==> config.mk <==
export PLATFORM = asap7
export DESIGN_NAME = scope_readout
export DESIGN_NICKNAME = d
export VERILOG_FILES = /design/src/rtl/scope_readout.sv
export SDC_FILE = /design/constraint.sdc
export NUM_CORES = 1
export LEC_CHECK = 0
export BUFFER_PORTS_ARGS = -buffer_cell BUFx2_ASAP7_75t_R
export CAP_MARGIN = 30
export CORE_ASPECT_RATIO = 0.6
export CORE_MARGIN = 2
export CORE_UTILIZATION = 45
export CORNER = BC
export DETAILED_ROUTE_END_ITERATION = 6
export HOLD_SLACK_MARGIN = 8.0
export MAX_ROUTING_LAYER = M5
export PLACE_DENSITY = 0.75
export SYNTH_ARGS = -nofsm -noshare
export SYNTH_HDL_FRONTEND = slang
export SYNTH_SLANG_ARGS = --single-unit
==> constraint.sdc <==
# times in ps, capacitances in fF
create_clock -name clk -period 250 [get_ports clk]
set_input_delay 37.5 -clock clk [delete_from_list [all_inputs] [get_ports clk]]
set_output_delay 37.5 -clock clk [all_outputs]
set_load 1 [all_outputs]
==> src/rtl/scope_readout.sv <==
// scope_readout: drains a halted sample buffer into a framed byte stream
//   A5, samples..., 5A, count, [checksum], then pulses buf_reset to re-arm.
// Optional feature macro: SCOPE_READOUT_CKSUM_EN (appends the checksum byte).
// Ports:
//   clk, reset_n        clock, asynchronous active-low reset
//   enable              allows a new frame to start (looked at only in IDLE)
//   buf_done            buffer capture finished
//   buf_dout            sample at the buffer read pointer
//   buf_dout_ready      buffer holds at least one unread sample
//   buf_pop             one-cycle pulse advancing the buffer read pointer
//   buf_reset           one-cycle pulse re-arming the buffer
//   tx_data/tx_valid    byte stream towards the sink, tx_ready from the sink
//   busy                high whenever a frame is in progress
module scope_readout #(
    parameter int N     = 8,
    parameter int NSAMP = 4
) (
    input  logic         clk,
    input  logic         reset_n,
    input  logic         enable,
    input  logic         buf_done,
    input  logic [N-1:0] buf_dout,
    input  logic         buf_dout_ready,
    output logic         buf_pop,
    output logic         buf_reset,
    output logic [7:0]   tx_data,
    output logic         tx_valid,
    input  logic         tx_ready,
    output logic         busy
);
    if (N != 8 || NSAMP > 8) begin : g_bad_params
        $error("scope_readout: N must be 8 and NSAMP at most 8");
    end

    localparam logic [2:0] S_IDLE  = 3'd0;
    localparam logic [2:0] S_HDR   = 3'd1;
    localparam logic [2:0] S_LOAD  = 3'd2;
    localparam logic [2:0] S_SEND  = 3'd3;
    localparam logic [2:0] S_END   = 3'd4;
    localparam logic [2:0] S_CNT   = 3'd5;
`ifdef SCOPE_READOUT_CKSUM_EN
    localparam logic [2:0] S_CKS   = 3'd6;
`endif
    localparam logic [2:0] S_REARM = 3'd7;

    logic [2:0] state_q, state_d;
    logic [7:0] count_q, count_d;
    logic [7:0] tx_data_q, tx_data_d;
    logic       tx_valid_q, tx_valid_d;
    logic       buf_pop_q, buf_pop_d;
    logic       buf_reset_q, buf_reset_d;
    logic       busy_q, busy_d;
    logic       xfer;
`ifdef SCOPE_READOUT_CKSUM_EN
    logic [7:0] chk_q, chk_d;
`endif

    assign xfer = tx_valid_q & tx_ready;

    always_comb begin
        state_d = state_q;
        count_d = count_q;
`ifdef SCOPE_READOUT_CKSUM_EN
        chk_d   = chk_q;
`endif
        case (state_q)
            S_IDLE: begin
                count_d = '0;
`ifdef SCOPE_READOUT_CKSUM_EN
                chk_d   = '0;
`endif
                state_d = (enable && buf_done) ? S_HDR : S_IDLE;
            end
            S_HDR:  state_d = xfer ? S_LOAD : S_HDR;
            // buf_pop_q was decided from buf_dout_ready on entry, so the pop
            // pulse and the sample latch always agree.
            S_LOAD: begin
                if (buf_pop_q) begin
                    count_d = count_q + 8'd1;
`ifdef SCOPE_READOUT_CKSUM_EN
                    chk_d   = chk_q ^ buf_dout;
`endif
                    state_d = S_SEND;
                end else begin
                    state_d = S_END;
                end
            end
            S_SEND: state_d = xfer ? S_LOAD : S_SEND;
            S_END:  state_d = xfer ? S_CNT : S_END;
`ifdef SCOPE_READOUT_CKSUM_EN
            S_CNT:  state_d = xfer ? S_CKS : S_CNT;
            S_CKS:  state_d = xfer ? S_REARM : S_CKS;
`else
            S_CNT:  state_d = xfer ? S_REARM : S_CNT;
`endif
            default: state_d = S_IDLE;
        endcase
    end

    // Outputs are registered from the next state so each is valid for the
    // whole cycle spent in that state.
    always_comb begin
        tx_valid_d  = !(state_d == S_IDLE || state_d == S_LOAD || state_d == S_REARM);
        buf_pop_d   = (state_d == S_LOAD) && buf_dout_ready;
        buf_reset_d = (state_d == S_REARM);
        busy_d      = (state_d != S_IDLE);
        tx_data_d   = tx_data_q;
        case (state_d)
            S_HDR:  tx_data_d = 8'hA5;
            // tx_data_q doubles as the sample holding register
            S_SEND: tx_data_d = (state_q == S_LOAD) ? buf_dout : tx_data_q;
            S_END:  tx_data_d = 8'h5A;
            S_CNT:  tx_data_d = count_q;
`ifdef SCOPE_READOUT_CKSUM_EN
            S_CKS:  tx_data_d = chk_q ^ count_q;
`endif
            default: tx_data_d = tx_data_q;
        endcase
    end

    always_ff @(posedge clk or negedge reset_n) begin
        if (!reset_n) begin
            state_q     <= S_IDLE;
            count_q     <= '0;
            tx_data_q   <= '0;
            tx_valid_q  <= 1'b0;
            buf_pop_q   <= 1'b0;
            buf_reset_q <= 1'b0;
            busy_q      <= 1'b0;
        end else begin
            state_q     <= state_d;
            count_q     <= count_d;
            tx_data_q   <= tx_data_d;
            tx_valid_q  <= tx_valid_d;
            buf_pop_q   <= buf_pop_d;
            buf_reset_q <= buf_reset_d;
            busy_q      <= busy_d;
        end
    end

`ifdef SCOPE_READOUT_CKSUM_EN
    always_ff @(posedge clk or negedge reset_n) begin
        if (!reset_n) chk_q <= '0;
        else          chk_q <= chk_d;
    end
`endif

    assign tx_data   = tx_data_q;
    assign tx_valid  = tx_valid_q;
    assign buf_pop   = buf_pop_q;
    assign buf_reset = buf_reset_q;
    assign busy      = busy_q;
endmodule
# After elaboration in Yosys (flattened, before gate mapping)
# Cells that the tools add are included.
dict set report totals {
  reg_bits 23
  input_bits 14
  out_inout_bits 12
  elab_cells 45
}
dict set report op_classes {
  n_addsub 1
  n_eq_ne 13
  n_mux 11
  n_bitwise 1
  reduce_logical 12
}
# cell count
set op_table {}
lappend op_table {{$pmux 8 s4} 1}
lappend op_table {{$pmux 3 s6} 1}
lappend op_table {{$mux 8} 2}
lappend op_table {{$pmux 8 s2} 1}
lappend op_table {{$eq 3x3->1 const B} 5}
lappend op_table {{$eq 3x2->1 const B} 4}
lappend op_table {{$add 8x1->8 const B} 1}
lappend op_table {{$eq 3x1->1 const B} 2}
lappend op_table {{$logic_not 3->1} 2}
lappend op_table {{$mux 2} 2}
lappend op_table {{$ne 2x2->1 const B} 2}
lappend op_table {{$reduce_and 2->1} 2}
lappend op_table {{$reduce_bool 4->1} 1}
lappend op_table {{$mux 1} 3}
lappend op_table {{$mux 3} 1}
lappend op_table {{$reduce_bool 3->1} 1}
lappend op_table {{$logic_and 1x1->1} 2}
lappend op_table {{$logic_or 1x1->1} 2}
lappend op_table {{$reduce_bool 2->1} 1}
lappend op_table {{$and 1x1->1} 1}
lappend op_table {{$logic_not 1->1} 1}

# Logic depth before layout (Yosys ltp)
# Gate-level depths: netlist of run 1.
dict set report logic_depth {
  depth_word 7
  depth_mapped 7
  depth_no_buf 5
}

# Least setup slack after synthesis of run 1
# OpenSTA, ideal clock, no wires.
dict set report synth_timing {
  path_kind {register -> register}
  from {register state_q[1]}
  to {register tx_data_q[0] (netlist: tx_data[0])}
  setup_ps 14.8
  arrival_ps 164.7
  required_ps 235.2
  setup_slack_ps 70.6
  stages_incl_launch_ff 7
  n_path_buf 1
  synth_period_minus_slack_ps 179.4
  path_cell_list {DFFASRHQNx1 -> AND3x1 -> AO21x1 -> AO33x2 -> BUFx6f -> AND3x4 -> OA211x2}
}
dict set report synth_between {
  elab_chain_cells 5
  elab_cells_between_ends 15
  classes_between {eq/ne: 10; mux: 2; reduce/logical: 3}
}
# item line
set synth_lines {}
lappend synth_lines {{start, declared} 46} ;# logic [2:0] state_q, state_d;
lappend synth_lines {{start signal, assigned} 131} ;# state_q <= state_d;
lappend synth_lines {{$eq 3x3->1 (tied with other cells)} 66} ;# case (state_q)
lappend synth_lines {{$pmux 3 s6 *} 66}
lappend synth_lines {{named net state_d[0]} 46}
lappend synth_lines {{$eq 3x3->1 (tied with other cells)} 108} ;# case (state_d)
lappend synth_lines {{$reduce_bool 4->1 (no line) or $ne 2x2->1 (tied branches)} -}
lappend synth_lines {{$reduce_and 2->1 (no line)} -}
lappend synth_lines {{end signal, assigned} 133} ;# tx_data_q <= tx_data_d;
lappend synth_lines {{end, declared} 48} ;# logic [7:0] tx_data_q, tx_data_d;
# The timed path passes the listed nets; every way through them passes the cells marked *.
# A chain may end at the register's enable or synchronous reset.

# Worst setup path in the final report of run 1
dict set report layout_timing {
  from {register state_q[0]}
  to {register tx_data_q[5] (netlist: tx_data[5])}
}
dict set report layout_between {
  elab_chain_cells 5
  elab_cells_between_ends 15
  classes_between {eq/ne: 10; mux: 2; reduce/logical: 3}
}
# item line
set layout_lines {}
lappend layout_lines {{$eq 3x3->1 (tied with other cells)} 66}
lappend layout_lines {{$pmux 3 s6} 66}
lappend layout_lines {{$eq 3x3->1 (tied with other cells)} 108}
lappend layout_lines {{$reduce_bool 4->1 (no line) or $ne 2x2->1 (tied branches)} -}
lappend layout_lines {{$reduce_and 2->1 (no line)} -}
# Several ways; a longest one is shown, not always the timed one.

==> run summary, run 1 <==
The total power was 0.000685 W; the maximum cell stage delay along the critical path was 72 ps. Using the TritonRoute via totals, the vias-per-cell ratio works out to 6.33. Final-report hold violation count: 0.

The number of sinks handled by clock tree synthesis was 23. The logs give 0 for the antenna diode instance count and 0 for the post-route antenna net violation count. The run gives 11.1 nW as the reported leakage power.

Sorting the synthesized cells by area gives the leading types as DFFASRHQNx1 45%, AO21x1 8.6%, INVx1 5.4%. The max-slew headroom at the worst pin is 0.745, and the final wirelength is 409 µm. Wire segments on M4 add up to 54 µm in the final route.

The critical path endpoint category is a flip-flop. The fraction of synthesized cell area taken by the top area cell type came out at 0.449. The max-slew violation count was 0.

The category of the worst setup path launch point is a flip-flop. In this run the critical register-to-register path is captured at tx_data[5]. STA puts the critical path data required time at 273 ps.

Across the routed clock network, the largest skew measured is 3.00 ps. The area used by sequential logic in the layout is 8.72 µm². The maximum clock insertion buffer count is 2, and the final period utilization is 0.807. The cell area after technology mapping was 19.4 µm²; the die outline height was 9.09 µm. Max-cap violations in this run came to 0. The count of port buffers added during placement works out to 25. Along the worst hold path, the cell count comes to 2. The logs give 54.4 ps for the post-placement worst setup slack and 1,366 for the via count of the first global-routing pass.

The achievable frequency is 4.96 GHz, and the layout filler cell count is 241. Counting I/O delays and the setup requirement, the final critical path takes 202 ps. In this run the core area contains 18 standard-cell rows. The placeable core area came out at 40.9 µm². The type of the most critical hold path was in2reg. The first-pass iteration count of the detailed router was 4. The buffer cell driving the clock tree root was BUFx2.

TritonCTS built the clock tree. The share of post-route cells with drive strength above 1 was 0.323. The slowest stage of the critical path is the DFFASRHQNx1 cell. The library cells used most frequently in the layout, excluding fill and tap cells, are 31 x BUFx2, 24 x INVx1, 23 x DFFASRHQNx1, 23 x TIEHIx1, 19 x AO21x1. The die covers 113 µm². The synthesized-area fraction occupied by ao, oa, aoi and oai cells works out to 0.237.

The final layout contains 207 nets. The buffer count from post-CTS setup fixing came out at 0. The number of top-level pins was 26. Count of unique library cells instantiated by Yosys: 30. Setup repair after global routing left no endpoint under its margin.

The fraction of the yosys area taken by sequential cells is 0.449, and the power per standard cell area is 29,600 nW/µm². The largest family of logic cells by synthesized area is compound AO/OA/AOI/OAI gates. The arithmetic-cell share of the synthesized area counting full adders, half adders and majority gates is 0.

The logs give 144 for the synthesized instance count and 325 µm for the HPWL after detailed placement. Of all nets on the critical path, the largest fanout is 12. The run gives 0.474 as the effective utilization at floorplan. Highest metal layer with signal wires: M5.

In the routed design, unresolved DRC markers number 0. Measured slew at the worst slew-check pin: 81.5 ps. At the end of routability-driven placement, the weighted congestion stood at 0.592.

Worst path setup slack after routing: 48.2 ps. The signal on the critical path passes through OR3x2, AOI21x1, AO21x1, OA211x2. A synthesized cell averages 0.135 µm². Clock-pin slew was measured on the worst setup and hold paths at 28 ps. Total area of multi-input combinational cells: 8.69 µm².

The total number of H-tree levels was 1. After detailed routing, the average wire length per cell comes to 1.79 µm. The floorplan step set the die width to 12.5 µm.

The total global routing track utilization is 0.0602. The number of violations reported at the end of detailed-routing iteration 0 was 61; the flip-flop and latch count after synthesis was 23. Setup violations remaining at the end of the flow were counted as 0.

The share of synthesized cell area in and, or, nand and nor gates is 0.210, and the pin count of the biggest net entering global routing is 24. Leaving out fill and tap cells, the most frequent cell in the layout is BUFx2. The first global-routing pass estimated 664 µm of wire. The flow ran to the end, and the final reports show no timing, DRC or antenna violations. In this run the most critical hold path is launched from tx_ready.

The TritonCTS buffer count came out at 3. The end point of the worst hold path was buf_reset. The reg-to-reg critical path startpoint is state_q[0]. The detailed router put a total of 154 µm of wire on M2.

The critical path class was reg2reg. Of all cell types, the one taking the most synthesized area is DFFASRHQNx1. Across the VDD grid, the largest voltage drop is 6.36 mV. The worst-case reg-to-reg path depth is 4. For the final routed database, the setup TNS stands at 0 ps. The number of warning messages in the yosys log was 1; the data arrival time at the worst-slack endpoint was 225 ps. The total overflow left after global routing is 0.

For the M3 layer wire length in the routed design, the log shows 179 µm. The run gives 36 ps as the latest clock arrival within the worst-skew pair. Compared with the post-synthesis result, the final layout area differs by 19.3%.

Xor and xnor area share after synthesis: 0. In this run the register-to-register setup slack is 48 ps. Across all layers, the routed design uses 1,444 vias.
-- power breakdown --
part	internal (W)	switching (W)	leakage, nW
clock network	0.0000215	0.0000416	0.174
registers	0.000180	0.0000533	2.53
logic	0.000198	0.000191	8.40
-- per-layer routing --
layer	vias to the layer above	global-route usage
M4	14	0.0240
M2	780	0.103
M6	0	-
M1	558	-
M5	0	0.0167
M7	-	-
M3	92	0.0832
-- final cells by class --
| type | instances | area share |
|---|---|---|
| inverter | 29 | 0.0617 |
| tie | 23 | 0.0435 |
| tap | 36 | 0.0453 |
| multi-input combinational | 86 | 0.375 |
| timing repair buffer | 27 | 0.0850 |
| sequential | 23 | 0.377 |
| clock buffer | 4 | 0.0126 |
-- state kept, by name, indices dropped and copies added, names as in the netlist --
| signal | cells |
|---|---|
| tx_data | 8 |
| buf_reset | 1 |
| count_q | 8 |
| state_q | 3 |
| busy | 1 |
| buf_pop | 1 |
| tx_valid | 1 |
-- cells in the mapped netlist --
| master | number |
|---|---|
| INVx1 | 24 |
| DFFASRHQNx1 | 23 |
| AO21x1 | 19 |
| NAND2x1 | 11 |
| AND3x1 | 9 |
| OR2x2 | 7 |
| OR3x1 | 7 |
| OA211x2 | 5 |
| AO221x1 | 4 |
| OA22x2 | 4 |
| INVx2 | 3 |
| OA21x2 | 3 |
| AND2x2 | 2 |
| AOI21x1 | 2 |
| BUFx2 | 2 |
| BUFx6f | 2 |
| INVx5 | 2 |
| NOR2x1 | 2 |
| OAI21x1 | 2 |
| AND3x4 | 1 |
| AND4x1 | 1 |
| AND4x2 | 1 |
| AND5x1 | 1 |
| AO22x1 | 1 |
| AO33x2 | 1 |
| AOI22x1 | 1 |
| BUFx3 | 1 |
| OR2x4 | 1 |
| OR3x2 | 1 |
| TIEHIx1 | 1 |
-- how the worst max path moves through the flow --
| stage | start | end | slack [ps] | cells after the start |
|---|---|---|---|---|
| finish | state_q[0] | tx_data[5] | 48 | 4 |
| global route | state_q[0] | tx_data[5] | 44 | 4 |
| CTS | state_q[0] | tx_data[2] | 50 | 4 |
| detailed placement | state_q[0] | tx_data[2] | 54 | 4 |
| global placement | state_q[0] | tx_data[7] | 58 | 4 |
| floorplan | state_q[1] | tx_data[0] | 71 | 6 |
-- timing repair --
item	in CTS	in global routing
hold endpoints to repair	1	7
hold buffers	1	1
gates resized for setup	0	0
-- per-stage QoR --
step	hold WS (ps)	instance area [µm²]	cells	util
after floorplan	20.6	20.4	166	-
after global placement	41.9	22.7	222	0.555
after detailed placement	43.1	22.7	222	0.555
after CTS	8.21	23.1	227	0.564
after global routing	14.1	23.2	228	0.566
final	16.6	23.2	228	0.566
-- worst max-delay path, delay by kind of cell, from the launching register on --
kind	cells	cell delay, ps
AO/OA/AOI/OAI	3	79
flip-flops	1	72
AND/OR/NAND/NOR	1	36
-- cells by family (layout without fill, tap and decap cells) --
kind of cell / after synthesis / count (layout)
and+or+nand+nor: 44 / 44
buffers and inverters: 34 / 60
other: 1 / 23
AOI/OAI and AO/OA: 42 / 42
DFF: 23 / 23
Note: power is estimated with default switching activity, not from simulation.
==> run 2: changes to the inputs <==
- clock period: 250 -> 201 ps (I/O delays scaled with it)
==> run summary, run 2 (synthesis results as in run 1) <==
The largest single stage delay on the critical path is 61 ps. The run gives 2 as the count of hold buffers inserted by post-cts repair. The final period utilization was 0.973; the final critical delay including setup and external delays was 196 ps.

The cell internal power dissipation was 0.000510 W. The final-report hold violation count was 0; the number of sinks handled by clock tree synthesis was 23. For this block, wires on M2 add up to 161 µm. The critical path goes through AND3x1, AO21x1, AO33x2, AND3x4, OA211x2.

0 antenna diodes ended up in the layout. The first TritonRoute pass finished after 3 iterations. For the worst setup path, the data arrival time is 219 ps.

Of all nets on the critical path, the largest fanout is 9. The analysis attributes to net switching a power of 0.000360 W. The clock power share was 0.088; the total area of multi-input combinational cells was 8.69 µm². Effective utilization at floorplan: 0.474. The tools report the number of cell rows as 18. The clock arrives with 3.26 ps of skew. At the pin with the least slew margin, the transition time is 77.7 ps. The routed length on M4 came out at 54 µm. The critical-path cell with the highest stage delay is DFFASRHQNx1. Summing all flip-flop and latch instances after layout gives 8.72 µm². The tool flagged a number of max-cap violations equal to 0. The first global-routing pass estimated 669 µm of wire. In the layout the commonest cells are 31 x BUFx2, 24 x INVx1, 23 x DFFASRHQNx1, 23 x TIEHIx1, 19 x AO21x1. The max-slew violation count came out at 0. The logs give 35 ps for the latest clock arrival within the worst-skew pair and 0 ps for the sum of negative setup slack. The net switching fraction of the power works out to 0.414.

The tightest min-delay check is of the in2reg type. Counting the fill cells in the layout gives 213. The logs give 1,334 for the via count of the first global-routing pass and 0.0608 for the total global routing track utilization. The critical path buffer and inverter count is 0, and the post-place instance area is 23.0 µm². The final standard cell area without fillers was 23.4 µm². Setup violations remaining at the end of the flow were counted as 0. For the final wirelength, the log shows 411 µm. The max-slew headroom at the worst pin is 0.757. The count of port buffers added during placement is 25.

TritonCTS built the clock tree. After legalization and detailed placement, the total HPWL measured 329 µm. Derived from the worst setup path, the maximum achievable clock frequency is 5.11 GHz. The share of post-route cells with drive strength above 1 was 0.333; the die outline width was 12.5 µm. The signed area change from the synthesized netlist to the final layout works out to 20.7%. The post-placement worst setup slack was 11.5 ps; the reported leakage power was 11.4 nW.

The run gives 0 as the overflow left after global routing. Detailed routing inserted a total of 1,449 vias. Data on the critical path is required at its endpoint by 224 ps.

After detailed routing, the M3 layer carries 182 µm of wire. The detailed-route vias per instance works out to 6.27. After the first detailed-routing iteration, the DRC count stood at 39.

The power per standard cell area is 37,200 nW/µm². The congestion estimate from routability-driven global placement came to 0.584. Across all setup checks in the final design, the least slack found is 5.46 ps. The post-route DRC violation count was 0; the TritonCTS buffer count was 3.

The tools report the category of the worst setup path launch point as a flip-flop. The tools report the peak ir drop on the vdd network as 7.66 mV. The flow ran to the end, and the final reports show no timing, DRC or antenna violations. In this run the standard cell core region covers 40.9 µm². Entering global routing, the biggest net connects 24 pins. Dividing the detail-routed wire length by the instance count gives 1.78 µm. The total number of H-tree levels was 1; the part of the total power dissipated in combinational logic was 0.580. The portion of total power attributed to sequential cells was 0.331; the number of nets in the layout was 210.

The commonest non-fill, non-tap cell in the layout was BUFx2. Clock-pin slew was measured on the worst setup and hold paths at 28 ps. The buffer cell driving the clock tree root was BUFx2. Overall power consumption after layout is estimated at 0.000870 W.

The detail route stage leaves a number of antenna-violating nets equal to 0. The worst setup path is of the reg2reg kind. In this run the vertical extent of the chip is 9.09 µm. The die covers 113 µm². Counting along the longest clock path gives a buffer depth of 2. The tools report the critical path endpoint category as a flip-flop.

Gates resized during post-CTS repair numbered 0. The family of cells with the greatest summed delay on the critical path is compound AO/OA/AOI/OAI gates. In this run the count of I/O pins placed on the die edge is 26.

Setup repair after global routing left no endpoint under its margin. The buffer count from post-CTS setup fixing is 0.
run 2: power groups by stage:
stage | logic (W) | clock network, W | registers (W)
4_1_cts | 0.000506 | 0.0000789 | 0.000288
3_5_place_dp | 0.000503 | 0 | 0.000292
2_1_floorplan | 0.000439 | 0 | 0.000275
6_report | 0.000505 | 0.0000769 | 0.000288
3_3_place_gp | 0.000496 | 0 | 0.000290
5_1_grt | 0.000530 | 0.0000829 | 0.000292
run 2: final cells by class:
type,count,area share
Sequential cell,23,0.372
Multi-Input combinational cell,86,0.371
Timing Repair Buffer,30,0.0953
Clock buffer,4,0.0125
Inverter,29,0.0610
Tie cell,23,0.0430
Tap cell,36,0.0448
run 2: worst paths after layout:
path	startpoint	end	slack, ps	depth (start not counted)
min in group asynchronous	reset_n	tx_data[0]	11	2
worst max register to register	state_q[1]	tx_data[5]	5	5
max in group asynchronous	reset_n	count_q[6]	170	2
worst min register to register	count_q[3]	count_q[3]	43	1
worst max-delay path	state_q[1]	tx_data[5]	5	5
worst min-delay path	tx_ready	buf_reset	10	2
run 2: through the flow:
step | instances | hold slack (ps) | utilization
floorplan | 166 | 13.2 | -
global placement | 225 | 40.8 | 0.561
detailed placement | 225 | 41.3 | 0.561
CTS | 231 | 9.60 | 0.572
global route | 231 | 9.39 | 0.572
finish | 231 | 10.5 | 0.572
run 2: metal layers:
metal  GRT usage  share of wire  vias up
M3        0.0844           0.44      100
M5        0.0106          0.029        0
M6             -              0        0
M1             -              -      564
M2         0.107           0.39      769
M7             -              0        -
M4        0.0265           0.13       16
==> run 3: changes to the inputs <==
- CORE_UTILIZATION: 45 -> 55
- PLACE_DENSITY: 0.75 -> 0.87
==> run summary, run 3 (synthesis results as in run 1) <==
The logs give 0.322 for the portion of total power attributed to sequential cells and 218 ps for the data arrival time at the worst-slack endpoint. STA puts the critical path data required time at 224 ps. The critical path endpoint category is a flip-flop. The count of nets left with antenna violations once routing finished came out at 0. Power spread over the standard cell area amounts to 37,600 nW/µm². The internal power of the cells totals 0.000517 W. The logs give 1,405 for the via count of the first global-routing pass and 36 ps for the latest clock arrival within the worst-skew pair. The commonest non-fill, non-tap cell in the layout is BUFx2. The flow ran to the end, and the final reports show no timing, DRC or antenna violations.

On the critical path, the stage with the largest delay is an instance of DFFASRHQNx1. The final-report hold violation count is 0. The tree is rooted in a BUFx2. The share of post-route cells with drive strength above 1 works out to 0.337. The post-placement worst setup slack was 7.75 ps. The wire length per cell after detailed routing is 1.80 µm.

Across the run, the number of max-cap violations was 0. In the routed layout, each cell is associated on average with a via count of 6.52. The layout filler cell count was 179; the worst path setup slack after routing was 6.01 ps. Post-route worst hold slack: 9.83 ps. In the routed design, unresolved DRC markers number 0. Summing over every cut layer, the via total after detailed routing is 1,486. After detailed routing, the total wire length is 410 µm. The reported leakage power was 11.6 nW.

In this run the standard cell core region covers 32.9 µm². Of all nets on the critical path, the largest fanout is 9. TritonCTS built the clock tree. The worst path in the final design needs a cycle of 195 ps, including I/O delays and setup.

The final period utilization works out to 0.970. The total global routing track utilization was 0.0648; the critical path buffer and inverter count was 0. The clock arrives with 3.28 ps of skew. HPWL after detailed placement: 330 µm. For the pin count of the biggest net entering global routing, the log shows 24. For the pin with the worst max-slew slack, the measured transition is 80.2 ps.

The run gives 0.088 as the clock power share. Walking the worst path, the cells encountered are AND3x1, AO21x1, AO33x2, AND3x4, OA211x2. The run gives 0 as the final-report setup violation count.

The tools report the sum of negative setup slack as 0 ps. The number of top-level pins was 26. The part of the total power dissipated in combinational logic is 0.590. For the die area, the log shows 100 µm².

The design draws 0.000882 W. The count of port buffers added during placement came out at 25. In this run, CTS created clock tree buffers numbering 3.

The die outline height is 8.60 µm. Clock-pin slew was measured on the worst setup and hold paths at 27 ps. In the final design database the tool counted 211 nets.

Row generation in the floorplan step produced 16 rows. The repair_antennas step left the layout with diodes totalling 0. Derived from the worst setup path, the maximum achievable clock frequency is 5.13 GHz. The top cell types in the final layout, fill and taps aside, are 31 x BUFx2, 24 x INVx1, 23 x DFFASRHQNx1, 23 x TIEHIx1, 19 x AO21x1. Total number of H-tree levels: 1. The worst hold path belongs to the class in2async.

The first global-routing pass estimated 654 µm of wire. In this run, the number of DRC markers left after iteration 0 of detailed routing was 50. The worst setup path is launched from a flip-flop. Grouping stages by cell kind, the critical path spends the most delay in compound AO/OA/AOI/OAI gates. Setup repair after global routing left no endpoint under its margin.

At the end of routability-driven placement, the weighted congestion stood at 0.603. The critical path is of the reg2reg type. On the worst path, the slowest cell contributes a delay of 61 ps. The switching power total is 0.000365 W.

The peak ir drop on the vdd network was 6.90 mV; the effective utilization at floorplan was 0.590. In this run the deepest clock path goes through 2 buffers. Counting every sink on the clock net gives 23. The run gives 0 as the max-slew violation count.

For the max-slew headroom at the worst pin, the log shows 0.749. For this run the aggregate overflow at the end of global routing stands at 0. Before antenna repair, the detailed router went through 4 iterations.

The net switching fraction of the power was 0.414. The die outline width is 11.7 µm, and the signed area change from the synthesized netlist to the final layout is 20.8%.
## run 3: area by class of cell
class | count | area, µm² | area share
timing repair buffer | 31 | 2.38 | 0.101
inverter | 29 | 1.43 | 0.0609
multi-input combinational | 86 | 8.69 | 0.371
tap | 32 | 0.933 | 0.0398
clock buffer | 4 | 0.292 | 0.0124
sequential | 23 | 8.72 | 0.372
tie | 23 | 1.01 | 0.0429
## run 3: metal layers
layer / vias to the layer above / track usage / wire (µm)
M6: 0 / - / 0
M7: - / - / 0
M5: 0 / 0.0106 / 12
M1: 566 / - / -
M3: 123 / 0.0959 / 196
M4: 16 / 0.0279 / 60
M2: 781 / 0.108 / 141
## run 3: final timing paths
path	start	slack, ps	end	depth (start not counted)
hold / removal	reset_n	10	tx_data[2]	2
min in group clk	tx_ready	11	buf_reset	2
setup / recovery	state_q[1]	6	tx_data[5]	5
max in group asynchronous	reset_n	170	tx_data[6]	2
setup reg to reg	state_q[1]	6	tx_data[5]	5
hold reg to reg	count_q[7]	43	count_q[7]	1
## run 3: power groups by stage
stage	Sequential (W)	Combinational, W	Clock (W)
3_3_place_gp	0.000286	0.000488	0
5_1_grt	0.000288	0.000543	0.0000836
4_1_cts	0.000284	0.000502	0.0000775
3_5_place_dp	0.000289	0.000498	0
6_report	0.000284	0.000521	0.0000773
2_1_floorplan	0.000275	0.000439	0
## run 3: timing repair
item                                   in CTS  in global routing
setup buffers                               0                  2
setup endpoints to repair                   0                  4
hold buffers                                2                  0
gates resized for setup                     0                  0
endpoints found under the hold margin      24                  0
## run 3: per-stage QoR
stage | std cells | area (µm²) | util
after detailed placement | 220 | 22.8 | 0.692
after global placement | 220 | 22.8 | 0.692
after CTS | 226 | 23.2 | 0.706
final | 228 | 23.4 | 0.713
after global routing | 228 | 23.4 | 0.713
after floorplan | 166 | 20.4 | -
